==> config.mk <==
export PLATFORM = ihp-sg13g2
export DESIGN_NAME = btn_debounce_pulse
export DESIGN_NICKNAME = d
export VERILOG_FILES = /design/src/rtl/btn_debounce_pulse.sv
export SDC_FILE = /design/constraint.sdc
export NUM_CORES = 1
export LEC_CHECK = 0
export BUFFER_PORTS_ARGS = -buffer_cell sg13g2_buf_2
export CORE_MARGIN = 18
export CORE_UTILIZATION = 32
export DETAILED_ROUTE_END_ITERATION = 6
export GPL_ROUTABILITY_DRIVEN = 0
export HOLD_SLACK_MARGIN = 0.03
export PLACE_DENSITY = 0.55
export SLEW_MARGIN = 0
export SYNTH_ARGS = -nofsm -noshare
export SYNTH_HDL_FRONTEND = slang
export SYNTH_SLANG_ARGS = --single-unit
==> constraint.sdc <==
create_clock -name clk -period 1.1 [get_ports clk]
set_clock_uncertainty 0.05 [all_clocks]
set_input_delay 0.11 -clock clk [delete_from_list [all_inputs] [get_ports clk]]
set_output_delay 0.11 -clock clk [all_outputs]
set_load 0.01 [all_outputs]
==> src/rtl/btn_debounce_pulse.sv <==
// Purpose: push-button conditioner; 2-flop synchronizer, debounce FSM with a
//          stability timer, and optional auto-repeat. Emits one-cycle pulses.
// Latency: press/release accepted STABLE_CYCLES+2 edges after a stable input.
// Backpressure: none; pulse is a fire-and-forget strobe (at most 1 per 2 cycles).
//
// Ports:
//   clk       - system clock, rising edge
//   rst       - asynchronous active-high reset
//   btn_in    - raw asynchronous button (1 = pressed)
//   repeat_en - synchronous enable for auto-repeat while held
//   pulse     - registered one-cycle count-enable strobe
//   level     - registered debounced button state
//   busy      - registered, high while debouncing (DEB_PRESS / DEB_RELEASE)
//   state     - FSM state for debug: IDLE=0, DEB_PRESS=1, HELD=2, DEB_RELEASE=3
module btn_debounce_pulse #(
    parameter int STABLE_CYCLES = 4,
    parameter int REPEAT_CYCLES = 8,
    parameter int TMR_W         = 8
) (
    input  logic       clk,
    input  logic       rst,
    input  logic       btn_in,
    input  logic       repeat_en,
    output logic       pulse,
    output logic       level,
    output logic       busy,
    output logic [1:0] state
);

    typedef enum logic [1:0] {
        IDLE        = 2'd0,
        DEB_PRESS   = 2'd1,
        HELD        = 2'd2,
        DEB_RELEASE = 2'd3
    } state_t;

    localparam logic [TMR_W-1:0] STB_LAST = TMR_W'(STABLE_CYCLES - 1);
    localparam logic [TMR_W-1:0] RPT_LAST = TMR_W'(REPEAT_CYCLES - 1);
    localparam logic [TMR_W-1:0] TMR_ONE  = TMR_W'(1);

    logic             r_s1;
    logic             r_s2;
    state_t           r_state;
    logic [TMR_W-1:0] r_tmr;
    logic [TMR_W-1:0] r_rpt;
    logic             r_pulse;
    logic             r_level;
    logic             r_busy;

    state_t           w_state_nxt;
    logic [TMR_W-1:0] w_tmr_nxt;
    logic [TMR_W-1:0] w_rpt_nxt;
    logic             w_pulse_nxt;
    logic             w_level_nxt;
    logic             w_busy_nxt;

    // Synchronizer; only r_s2 is safe to use in the FSM.
    always_ff @(posedge clk or posedge rst) begin
        if (rst) begin
            r_s1 <= 1'b0;
            r_s2 <= 1'b0;
        end else begin
            r_s1 <= btn_in;
            r_s2 <= r_s1;
        end
    end

    // State, timers and registered outputs.
    always_ff @(posedge clk or posedge rst) begin
        if (rst) begin
            r_state <= IDLE;
            r_tmr   <= '0;
            r_rpt   <= '0;
            r_pulse <= 1'b0;
            r_level <= 1'b0;
            r_busy  <= 1'b0;
        end else begin
            r_state <= w_state_nxt;
            r_tmr   <= w_tmr_nxt;
            r_rpt   <= w_rpt_nxt;
            r_pulse <= w_pulse_nxt;
            r_level <= w_level_nxt;
            r_busy  <= w_busy_nxt;
        end
    end

    // Next state and timers. The stability timer counts consecutive cycles of
    // the candidate level; any disagreement drops back to the settled state.
    always_comb begin
        w_state_nxt = r_state;
        w_tmr_nxt   = r_tmr;
        w_rpt_nxt   = r_rpt;
        case (r_state)
            IDLE: begin
                w_rpt_nxt = '0;
                if (r_s2) begin
                    w_state_nxt = DEB_PRESS;
                    w_tmr_nxt   = TMR_ONE;
                end else begin
                    w_tmr_nxt   = '0;
                end
            end
            DEB_PRESS: begin
                w_rpt_nxt = '0;
                if (!r_s2) begin
                    w_state_nxt = IDLE;
                    w_tmr_nxt   = '0;
                end else if (r_tmr == STB_LAST) begin
                    w_state_nxt = HELD;
                    w_tmr_nxt   = '0;
                end else begin
                    w_tmr_nxt   = r_tmr + TMR_ONE;
                end
            end
            HELD: begin
                w_tmr_nxt = '0;
                if (!r_s2) begin
                    w_state_nxt = DEB_RELEASE;
                    w_tmr_nxt   = TMR_ONE;
                    w_rpt_nxt   = '0;
                end else if (repeat_en) begin
                    // Terminal compare wraps to 0 so the timer never overflows.
                    w_rpt_nxt = (r_rpt == RPT_LAST) ? '0 : r_rpt + TMR_ONE;
                end else begin
                    w_rpt_nxt = '0;
                end
            end
            DEB_RELEASE: begin
                w_rpt_nxt = '0;
                if (r_s2) begin
                    w_state_nxt = HELD;
                    w_tmr_nxt   = '0;
                end else if (r_tmr == STB_LAST) begin
                    w_state_nxt = IDLE;
                    w_tmr_nxt   = '0;
                end else begin
                    w_tmr_nxt   = r_tmr + TMR_ONE;
                end
            end
            default: begin
                w_state_nxt = IDLE;
                w_tmr_nxt   = '0;
                w_rpt_nxt   = '0;
            end
        endcase
    end

    // Output decode; level only moves on an accepted press or release.
    always_comb begin
        w_pulse_nxt = 1'b0;
        w_level_nxt = r_level;
        case (r_state)
            DEB_PRESS: begin
                if (r_s2 && (r_tmr == STB_LAST)) begin
                    w_pulse_nxt = 1'b1;
                    w_level_nxt = 1'b1;
                end
            end
            HELD: begin
                if (r_s2 && repeat_en && (r_rpt == RPT_LAST)) begin
                    w_pulse_nxt = 1'b1;
                end
            end
            DEB_RELEASE: begin
                if (!r_s2 && (r_tmr == STB_LAST)) begin
                    w_level_nxt = 1'b0;
                end
            end
            default: begin
                w_pulse_nxt = 1'b0;
            end
        endcase
        w_busy_nxt = (w_state_nxt == DEB_PRESS) || (w_state_nxt == DEB_RELEASE);
    end

    assign pulse = r_pulse;
    assign level = r_level;
    assign busy  = r_busy;
    assign state = r_state;

endmodule

==> qor.tcl, run 1 <==
set qor(outcome) {finished, final reports clean}
set qor(vias_in_the_first_global_route) 674
set qor(dr_total_vias) 635
set qor(port_buffers) 8
set qor(synth_cell_types) 22
set qor(detail_route.vias_per_cell) 5.773
set qor(postSynthCellCount) 92
set qor(overall_routing_resource_usage) 0.03153
set qor(path_class) {reg2reg}
set qor(worst-endpoint-arrival_ns) 0.98
set qor(clkTransAtPathRegs_ns) 0.05
set qor(clock_tree.htree_level_count) 2
set qor(layout_min_cycle_time_ns) 0.9543
set qor(p_per_area_nw_per_um2) 910.0
set qor(cp-endpoint) {pulse}
set qor(clkPwrFrac) 0.198
set qor(die_width_um) 110.4
set qor(finalSetupViolCount) 0
set qor(antenna_found_initial) 0
set qor(die-height_um) 110.4
set qor(final.setup.tns_ns) 0
set qor(drcViolationCount) 0
set qor(max-slew-margin-rel) 0.9094
set qor(post_synth_instance_area_um2) 1769
set qor(synth_flop_cell) {sg13g2_dfrbpq_1}
set qor(p_comb_frac) 0.110
set qor(synth.avg_cell_area_um2) 19.23
set qor(design_power_total_w) 0.001780
set qor(num_io_pins) 9
set qor(initialDrtViolationCount) 36
set qor(post-route-util) 0.3684
set qor(p_int_w) 0.001438
set qor(netlist_top_cells_area) {sg13g2_dfrbpq_1 (61%), sg13g2_xor2_1 (7.4%), sg13g2_nor2_1 (6.2%), sg13g2_nand2_1 (3.3%), sg13g2_xnor2_1 (3.3%)}
set qor(sequential_share_of_the_synthesized_area) 0.6092
set qor(place.detailed.hpwl_um) 1736
set qor(post-cts-setup-buffers) 0
set qor(post_synth_and_or_nand_nor_area_fraction) 0.2308
set qor(synth-xor-area-share) 0.1067
set qor(fillers) 335
set qor(layout-drive-gt1-share) 0.1455
set qor(synth_nets) 96
set qor(tritoncts_num_sinks) 22
set qor(share_of_yosys_cell_area_claimed_by_the_top_area_cell_type) 0.6092
set qor(timing_max_transition_violations_final) 0
set qor(timing.reg2reg.worst_path_depth) 4
set qor(tritoncts) {done}
set qor(floorplan.core_area_um2) 5309
set qor(wire_length_of_the_first_global_routing_pass_um) 4089
set qor(starting_density_of_the_core) 0.3332
set qor(tap_cells) 0
set qor(count_of_final_hold_check_violations) 0
set qor(crit_path_end_kind) {flip-flop}
set qor(critical_path.startpoint_type) {flip-flop}
set qor(timing.hold.worst.class) {in2reg}
set qor(finish.net_count) 114
set qor(routed_wl_um) 2432
set qor(detail-route-antenna-nets) 0
set qor(synth_comb_area_leader) {simple AND/OR/NAND/NOR gates}
set qor(worst-path-max-fanout) 6
set qor(synth.area.mux_share) 0.01026
set qor(clockRootBuffer) {sg13g2_buf_4}
set qor(startpoint) {busy}
set qor(netSwitchingPower_w) 0.0003417
set qor(area.growth.synth_to_final_pct) 10.56
set qor(min_period_over_period) 0.8675
set qor(worst_hold_path.num_cells) 4
set qor(synth_compound_area_frac) 0.02564
set qor(grt_overflow_total) 0
set qor(unrepaired_setup_endpoints_after_global_routing) {no}
set qor(detail_route.wl_per_cell_um) 22.11
set qor(ys_ff_latch) 22
set qor(rrSetupSlack_ns) 0.15
set qor(leakage_nw) 217.2
set qor(ys_warnings) 1
set qor(drv_fanout) 0
set qor(r2r_start) {busy}
set qor(numCtsBuffers) 5
set qor(first_pass_iteration_count_of_the_detailed_router) 4
set qor(die_area_um2) 12180
set qor(synth_top_cell_by_area) {sg13g2_dfrbpq_1}
set qor(max_cap_viol_count) 0
set qor(ir_drop_mv) 3.858
set qor(pin_count_of_the_biggest_net_entering_global_routing) 9
set qor(diodes) 0
set qor(fraction_of_power_spent_switching_nets) 0.1920
set qor(timing_worst_slew_pin_value_ns) 0.2271
set qor(max_freq_ghz) 1.048
set qor(worstSkewPairLatency_ns) 0.19
set qor(max-clock-path-buffers) 2
set qor(regToRegEndpoint) {pulse}
set qor(num_rows) 19
set qor(cp_data_required_time_ns) 1.12
set qor(sequentialPowerShare) 0.692
[critical path, cell delays in order, from the launching register on]
cell	delay, ns
sg13g2_dfrbpq_1	0.23
sg13g2_nor2b_1	0.12
sg13g2_and4_1	0.24
sg13g2_nand3_1	0.14
sg13g2_nand2b_1	0.06
[layer usage]
metal	routed length, µm	vias up	track usage
Metal1	-	358	-
Metal2	1449	269	0.08386
Metal3	941	8	0.04714
Metal4	41	0	0
Metal5	0	-	0
[power groups by stage]
| stage | Combinational, W | Sequential, W | Clock, W |
|---|---|---|---|
| after CTS | 0.000201 | 0.00123 | 0.000364 |
| final | 0.000196 | 0.00123 | 0.000352 |
| after floorplan | 0.000124 | 0.00124 | 0 |
| after global routing | 0.000219 | 0.00124 | 0.000396 |
| after detailed placement | 0.000197 | 0.00125 | 0 |
| after global placement | 0.000200 | 0.00124 | 0 |
[stage by stage]
stage / area, µm² / hold slack (ns) / setup WS [ns] / cells
global placement: 1856 / 0.1380 / 0.1760 / 102
CTS: 1956 / 0.1224 / 0.1332 / 110
floorplan: 1769 / 0.09223 / 0.2163 / 92
finish: 1956 / 0.1284 / 0.1457 / 110
detailed placement: 1856 / 0.1342 / 0.1514 / 102
global route: 1956 / 0.1504 / 0.05605 / 110
[sequential cells by signal (all words and copies together) (netlist names)]
name	flops
pulse	1
r_rpt	8
busy	1
r_s2	1
r_s1	1
r_tmr	8
state	1
level	1
[cells in the mapped netlist (all sizes together), types with 3 or more instances]
cell	number
dfrbpq	22
nor2	16
xor2	9
nand2	8
nand3	5
xnor2	4
a21oi	3
inv	3
nand2b	3
nand4	3
nor3	3
[placed cells by master (no fill, tap or decap), types with 3 or more instances in the layout]
cell / instances
sg13g2_buf_2: 8
sg13g2_xor2_1: 9
sg13g2_nand3_1: 5
sg13g2_nand4_1: 3
sg13g2_buf_1: 4
sg13g2_nand2_1: 8
sg13g2_buf_4: 5
sg13g2_a21oi_1: 3
sg13g2_nand2b_1: 3
sg13g2_inv_1: 5
sg13g2_dfrbpq_1: 22
sg13g2_nor2_1: 15
sg13g2_xnor2_1: 4
[cell type report]
class	instances	area [µm²]	share of cell area
Clock buffer	5	72.58	0.03711
Clock inverter	2	10.89	0.005566
Sequential cell	22	1078	0.5510
Multi-Input combinational cell	65	660.4	0.3377
Timing Repair Buffer	13	117.9	0.06030
Inverter	3	16.33	0.008349
[how the worst min path moves through the flow]
| stage | slack [ns] | end | startpoint |
|---|---|---|---|
| floorplan | 0.09 | r_s1 | btn_in |
| global placement | 0.14 | r_s2 | r_s1 |
| detailed placement | 0.13 | r_s2 | r_s1 |
| CTS | 0.12 | pulse | repeat_en |
| global route | 0.15 | pulse | repeat_en |
| finish | 0.13 | pulse | repeat_en |
[logic make-up after synthesis]
kind of cell	count (synthesis)
DFF	22
and+or+nand+nor	46
AOI/OAI and AO/OA	5
muxes	1
xor gates and xnor gates	13
buffers and inverters	5
[timing repair]
action	4_1_cts	5_1_grt
gates resized for setup	0	0
hold buffers	1	0
endpoints found under the hold margin	1	0
setup endpoints to repair	0	0
(Power assumes the default switching activity.)
==> inputs of run 2 (changes only) <==
Settings changed: MAX_ROUTING_LAYER set to Metal4.
==> qor.tcl, run 2 (synthesis gave the netlist of run 1 again) <==
set qor(detail_route.wl_per_cell_um) 22.01 ;# -0.45%
set qor(timing_max_transition_violations_final) 0 ;# unchanged
set qor(overall_routing_resource_usage) 0.04415 ;# +0.01262
set qor(detail_route.vias_per_cell) 5.782 ;# +0.16%
set qor(timing.hold.worst.class) {in2reg}
set qor(dr_total_vias) 636 ;# +0.16%
set qor(design_power_total_w) 0.001778 ;# -0.13%
set qor(count_of_final_hold_check_violations) 0 ;# unchanged
set qor(most_frequent_cells_in_the_layout) {sg13g2_dfrbpq_1 (22), sg13g2_nor2_1 (15), sg13g2_xor2_1 (9)}
set qor(timing_worst_slew_pin_value_ns) 0.2271 ;# -0.00005913 ns
set qor(max_freq_ghz) 1.050 ;# +0.19%
set qor(worst-path-max-fanout) 6 ;# unchanged
set qor(tritoncts_num_sinks) 22 ;# unchanged
set qor(floorplan.core_area_um2) 5309 ;# unchanged
set qor(final.setup.tns_ns) 0 ;# unchanged
set qor(clockRootBuffer) {sg13g2_buf_4}
set qor(die_area_um2) 12180 ;# unchanged
set qor(routed_wl_um) 2421 ;# -0.45%
set qor(finish.net_count) 114 ;# unchanged
set qor(cp_data_required_time_ns) 1.12 ;# about the same
set qor(area.growth.synth_to_final_pct) 10.56 ;# unchanged
set qor(leakage_nw) 217.2 ;# unchanged
set qor(diodes) 0 ;# unchanged
set qor(top_regs) {r_rpt (8), r_tmr (8)}
set qor(grt_overflow_total) 0 ;# unchanged
set qor(path_class) {reg2reg}
set qor(clkTransAtPathRegs_ns) 0.05 ;# about the same
set qor(vias_in_the_first_global_route) 676 ;# +0.30%
set qor(pin_count_of_the_biggest_net_entering_global_routing) 9 ;# unchanged
set qor(num_io_pins) 9 ;# unchanged
set qor(max_cap_viol_count) 0 ;# unchanged
set qor(ir_drop_mv) 3.858 ;# about the same
set qor(p_per_area_nw_per_um2) 908.9 ;# -0.13%
set qor(port_buffers) 8 ;# unchanged
set qor(unrepaired_setup_endpoints_after_global_routing) {no}
set qor(drcViolationCount) 0 ;# unchanged
set qor(crit_path_end_kind) {flip-flop}
set qor(tritoncts) {done}
set qor(outcome) {finished, final reports clean}
set qor(finalSetupViolCount) 0 ;# unchanged
set qor(wire_length_of_the_first_global_routing_pass_um) 4111 ;# +0.54%
set qor(worst-endpoint-arrival_ns) 0.98 ;# about the same
set qor(layout_commonest_cell) {sg13g2_dfrbpq_1}
set qor(die-height_um) 110.4 ;# unchanged
set qor(clock_tree.htree_level_count) 2 ;# unchanged
set qor(die_width_um) 110.4 ;# unchanged
set qor(starting_density_of_the_core) 0.3332 ;# unchanged
set qor(drv_fanout) 0 ;# unchanged
set qor(numCtsBuffers) 5 ;# unchanged
set qor(layout-drive-gt1-share) 0.1455 ;# unchanged
set qor(worstSkewPairLatency_ns) 0.19 ;# about the same
set qor(min_period_over_period) 0.8659 ;# -0.001664
set qor(detail-route-antenna-nets) 0 ;# unchanged
set qor(max-slew-margin-rel) 0.9094 ;# about the same
set qor(fillers) 335 ;# unchanged
set qor(first_pass_iteration_count_of_the_detailed_router) 4 ;# unchanged
set qor(initialDrtViolationCount) 42 ;# +17%
set qor(max-clock-path-buffers) 2 ;# unchanged
set qor(num_rows) 19 ;# unchanged
set qor(place.detailed.hpwl_um) 1736 ;# unchanged
set qor(critical_path.startpoint_type) {flip-flop}
set qor(tap_cells) 0 ;# unchanged
set qor(layout_min_cycle_time_ns) 0.9525 ;# -0.001830 ns
set qor(antenna_found_initial) 0 ;# unchanged
==> run 2: cell counts in the layout (fill, tap and decap cells not counted) <==
Identical to the previous run, type by type.
==> run 2: per-stage QoR <==
| step | instance area, µm² | hold slack (ns) | util | cells | setup WS, ns |
|---|---|---|---|---|---|
| 2_1_floorplan | 1769 | 0.09223 | - | 92 | 0.2163 |
| 3_3_place_gp | 1856 | 0.1380 | 0.3496 | 102 | 0.1760 |
| 3_5_place_dp | 1856 | 0.1342 | 0.3496 | 102 | 0.1514 |
| 4_1_cts | 1956 | 0.1224 | 0.3684 | 110 | 0.1332 |
| 5_1_grt | 1956 | 0.1504 | 0.3684 | 110 | 0.05607 |
| 6_report | 1956 | 0.1281 | 0.3684 | 110 | 0.1475 |
==> run 2: worst paths after layout <==
path | startpoint | endpoint | slack [ns] | depth (start not counted)
max | busy | pulse | 0.15 | 4
min | repeat_en | pulse | 0.13 | 4
max reg2reg | busy | pulse | 0.15 | 4
min reg2reg | r_s1 | r_s2 | 0.15 | 0
max in group asynchronous | rst | busy | 0.63 | 3
min in group asynchronous | rst | r_tmr[6] | 0.29 | 3
==> run 2: critical path, cell delays in order (launching register included) <==
cell and delay [ns]:
sg13g2_dfrbpq_1 0.23, sg13g2_nor2b_1 0.12, sg13g2_and4_1 0.23, sg13g2_nand3_1 0.14, sg13g2_nand2b_1 0.06
==> run 2: layer usage <==
metal	vias to the layer above	track usage	share of wire	routed length [µm]
Metal5	-	-	0	0
Metal4	0	0	0.0087	21
Metal3	6	0.04685	0.39	949
Metal1	358	-	-	-
Metal2	272	0.08466	0.60	1450
==> run 2: what timing repair did <==
item / CTS / global route
hold buffers: 1 / 0
hold endpoints to repair: 1 / 0
setup buffers: 0 / 0
resized for setup: 0 / 0
==> run 2: final cells by class <==
cell class | count | area [µm²] | share of cell area
Clock buffer | 5 | 72.58 | 0.03711
Sequential cell | 22 | 1078 | 0.5510
Clock inverter | 2 | 10.89 | 0.005566
Inverter | 3 | 16.33 | 0.008349
Multi-Input combinational cell | 65 | 660.4 | 0.3377
Timing Repair Buffer | 13 | 117.9 | 0.06030
==> run 2: report_power, final <==
part	internal [W]	switching [W]
combinational	0.0000875	0.000109
clock	0.000173	0.000177
sequential	0.00118	0.0000538
total	0.00144	0.000339
==> inputs of run 3 (changes only) <==
Settings changed: CAP_MARGIN set to 20, RECOVER_POWER set to 25.
==> qor.tcl, run 3 (synthesis gave the netlist of run 1 again) <==
set qor(outcome) {finished, final reports clean}
set qor(clockRootBuffer) {sg13g2_buf_4}
set qor(crit_path_end_kind) {flip-flop}
set qor(worst-endpoint-arrival_ns) 0.98 ;# about the same
set qor(maximum_cell_stage_delay_along_the_critical_path_ns) 0.23 ;# about the same
set qor(drv_fanout) 0 ;# unchanged
set qor(cp_data_required_time_ns) 1.12 ;# about the same
set qor(initialDrtViolationCount) 32 ;# -24%
set qor(max_cap_viol_count) 0 ;# unchanged
set qor(path_class) {reg2reg}
set qor(post-cts-setup-buffers) 0 ;# unchanged
set qor(detail-route-antenna-nets) 0 ;# unchanged
set qor(layout_min_cycle_time_ns) 0.9527 ;# +0.0001980 ns
set qor(max-slew-margin-rel) 0.9096 ;# about the same
set qor(grt_overflow_total) 0 ;# unchanged
set qor(first_pass_iteration_count_of_the_detailed_router) 4 ;# unchanged
set qor(overall_routing_resource_usage) 0.04415 ;# unchanged
set qor(worst-path-max-fanout) 6 ;# unchanged
set qor(tap_cells) 0 ;# unchanged
set qor(ctsResizeCount) 0 ;# unchanged
set qor(die-height_um) 110.4 ;# unchanged
set qor(vias_in_the_first_global_route) 676 ;# unchanged
set qor(timing.critical_path.depth) 4 ;# unchanged
set qor(dominant_delay_contributor_by_cell_family_on_the_critical_path) {simple AND/OR/NAND/NOR gates}
set qor(area.growth.synth_to_final_pct) 10.46 ;# about the same
set qor(routed_wl_um) 2416 ;# -0.21%
set qor(p_per_area_nw_per_um2) 909.8 ;# +0.10%
set qor(clkTransAtPathRegs_ns) 0.05 ;# about the same
set qor(timing.hold.worst.class) {in2reg}
set qor(cts.hold.buffers_added) 1 ;# unchanged
set qor(fillers) 336 ;# +0.30%
set qor(layout_commonest_cell) {sg13g2_dfrbpq_1}
set qor(place_ws_ns) 0.1514 ;# unchanged
set qor(drcViolationCount) 0 ;# unchanged
set qor(wire_length_of_the_first_global_routing_pass_um) 4111 ;# unchanged
set qor(timing_max_transition_violations_final) 0 ;# unchanged
set qor(dr_total_vias) 639 ;# +0.47%
set qor(die_area_um2) 12180 ;# unchanged
set qor(antenna_found_initial) 0 ;# unchanged
set qor(ir_drop_mv) 3.857 ;# about the same
set qor(floorplan.core_area_um2) 5309 ;# unchanged
set qor(finalSetupViolCount) 0 ;# unchanged
set qor(num_rows) 19 ;# unchanged
set qor(unrepaired_setup_endpoints_after_global_routing) {no}
set qor(layout_setup_ws_ns) 0.1473 ;# -0.0001980 ns
set qor(design_power_total_w) 0.001778 ;# about the same
set qor(worst_hold_slack_ns) 0.1283 ;# +0.0001370 ns
set qor(detail_route.wl_per_cell_um) 21.96 ;# -0.21%
set qor(worstSkewPairLatency_ns) 0.19 ;# about the same
set qor(timing_worst_slew_pin_value_ns) 0.2267 ;# -0.0003896 ns
set qor(place.detailed.hpwl_um) 1736 ;# unchanged
set qor(tritoncts_num_sinks) 22 ;# unchanged
set qor(diodes) 0 ;# unchanged
set qor(count_of_final_hold_check_violations) 0 ;# unchanged
set qor(max_freq_ghz) 1.050 ;# about the same
set qor(leakage_nw) 217.1 ;# about the same
set qor(layout-drive-gt1-share) 0.1364 ;# -0.009091
set qor(finish.net_count) 114 ;# unchanged
set qor(clock_tree.htree_level_count) 2 ;# unchanged
set qor(starting_density_of_the_core) 0.3332 ;# unchanged
set qor(top_regs) {r_rpt (8), r_tmr (8)}
set qor(critical_path.startpoint_type) {flip-flop}
set qor(crit_slowest_cell) {sg13g2_dfrbpq_1}
set qor(port_buffers) 8 ;# unchanged
set qor(tritoncts) {done}
set qor(detail_route.vias_per_cell) 5.809 ;# +0.47%
set qor(critical_path.cell_chain) {nor2b_1 > and4_1 > nand3_1 > nand2b_1}
set qor(worst_hold_path.num_cells) 4 ;# unchanged
set qor(final.setup.tns_ns) 0 ;# unchanged
set qor(timing.reg2reg.worst_path_depth) 4 ;# unchanged
set qor(most_frequent_cells_in_the_layout) {sg13g2_dfrbpq_1 (22), sg13g2_nor2_1 (15), sg13g2_xor2_1 (9)}
set qor(max-clock-path-buffers) 2 ;# unchanged
set qor(num_io_pins) 9 ;# unchanged
set qor(pin_count_of_the_biggest_net_entering_global_routing) 9 ;# unchanged
set qor(min_period_over_period) 0.8661 ;# about the same
set qor(cp.buffers_inverters) 0 ;# unchanged
set qor(die_width_um) 110.4 ;# unchanged
set qor(numCtsBuffers) 5 ;# unchanged
[run 3: per-stage QoR]
stage          area (µm²)  instances    util
3_3_place_gp         1856        102  0.3496
6_report             1954        110  0.3681
3_5_place_dp         1856        102  0.3496
4_1_cts              1956        110  0.3684
5_1_grt              1954        110  0.3681
2_1_floorplan        1769         92       -
[run 3: area by class of cell]
class	count	area (µm²)	area share
flip-flops and latches	22	1078	0.5515
multi-input cells	65	660.4	0.3380
repair buffers	13	116.1	0.05942
clock buffers	5	72.58	0.03714
inverters	3	16.33	0.008357
clock inverters	2	10.89	0.005571
[run 3: routing by layer]
layer	track usage	wire, µm
Metal2	0.08466	1447
Metal3	0.04685	946
Metal4	0	21
Metal5	-	0
[run 3: final timing paths]
kind,startpoint,endpoint,slack (ns)
max in group asynchronous,rst,busy,0.63
min in group asynchronous,rst,r_tmr[6],0.29
worst max-delay path,busy,pulse,0.15
worst max register to register,busy,pulse,0.15
worst min register to register,r_s1,r_s2,0.15
worst min-delay path,repeat_en,pulse,0.13
[run 3: power by group]
group | total (W) | switching (W) | internal [W]
registers | 0.00123 | 0.0000538 | 0.00118
logic | 0.000196 | 0.000108 | 0.0000871
clock network | 0.000351 | 0.000178 | 0.000173
total | 0.00178 | 0.000340 | 0.00144
[run 3: tightest hold or removal path: cells and delay by family]
family | cells | cell delay [ns]
AND/OR/NAND/NOR | 3 | 0.18
buffers and inverters | 1 | 0.06
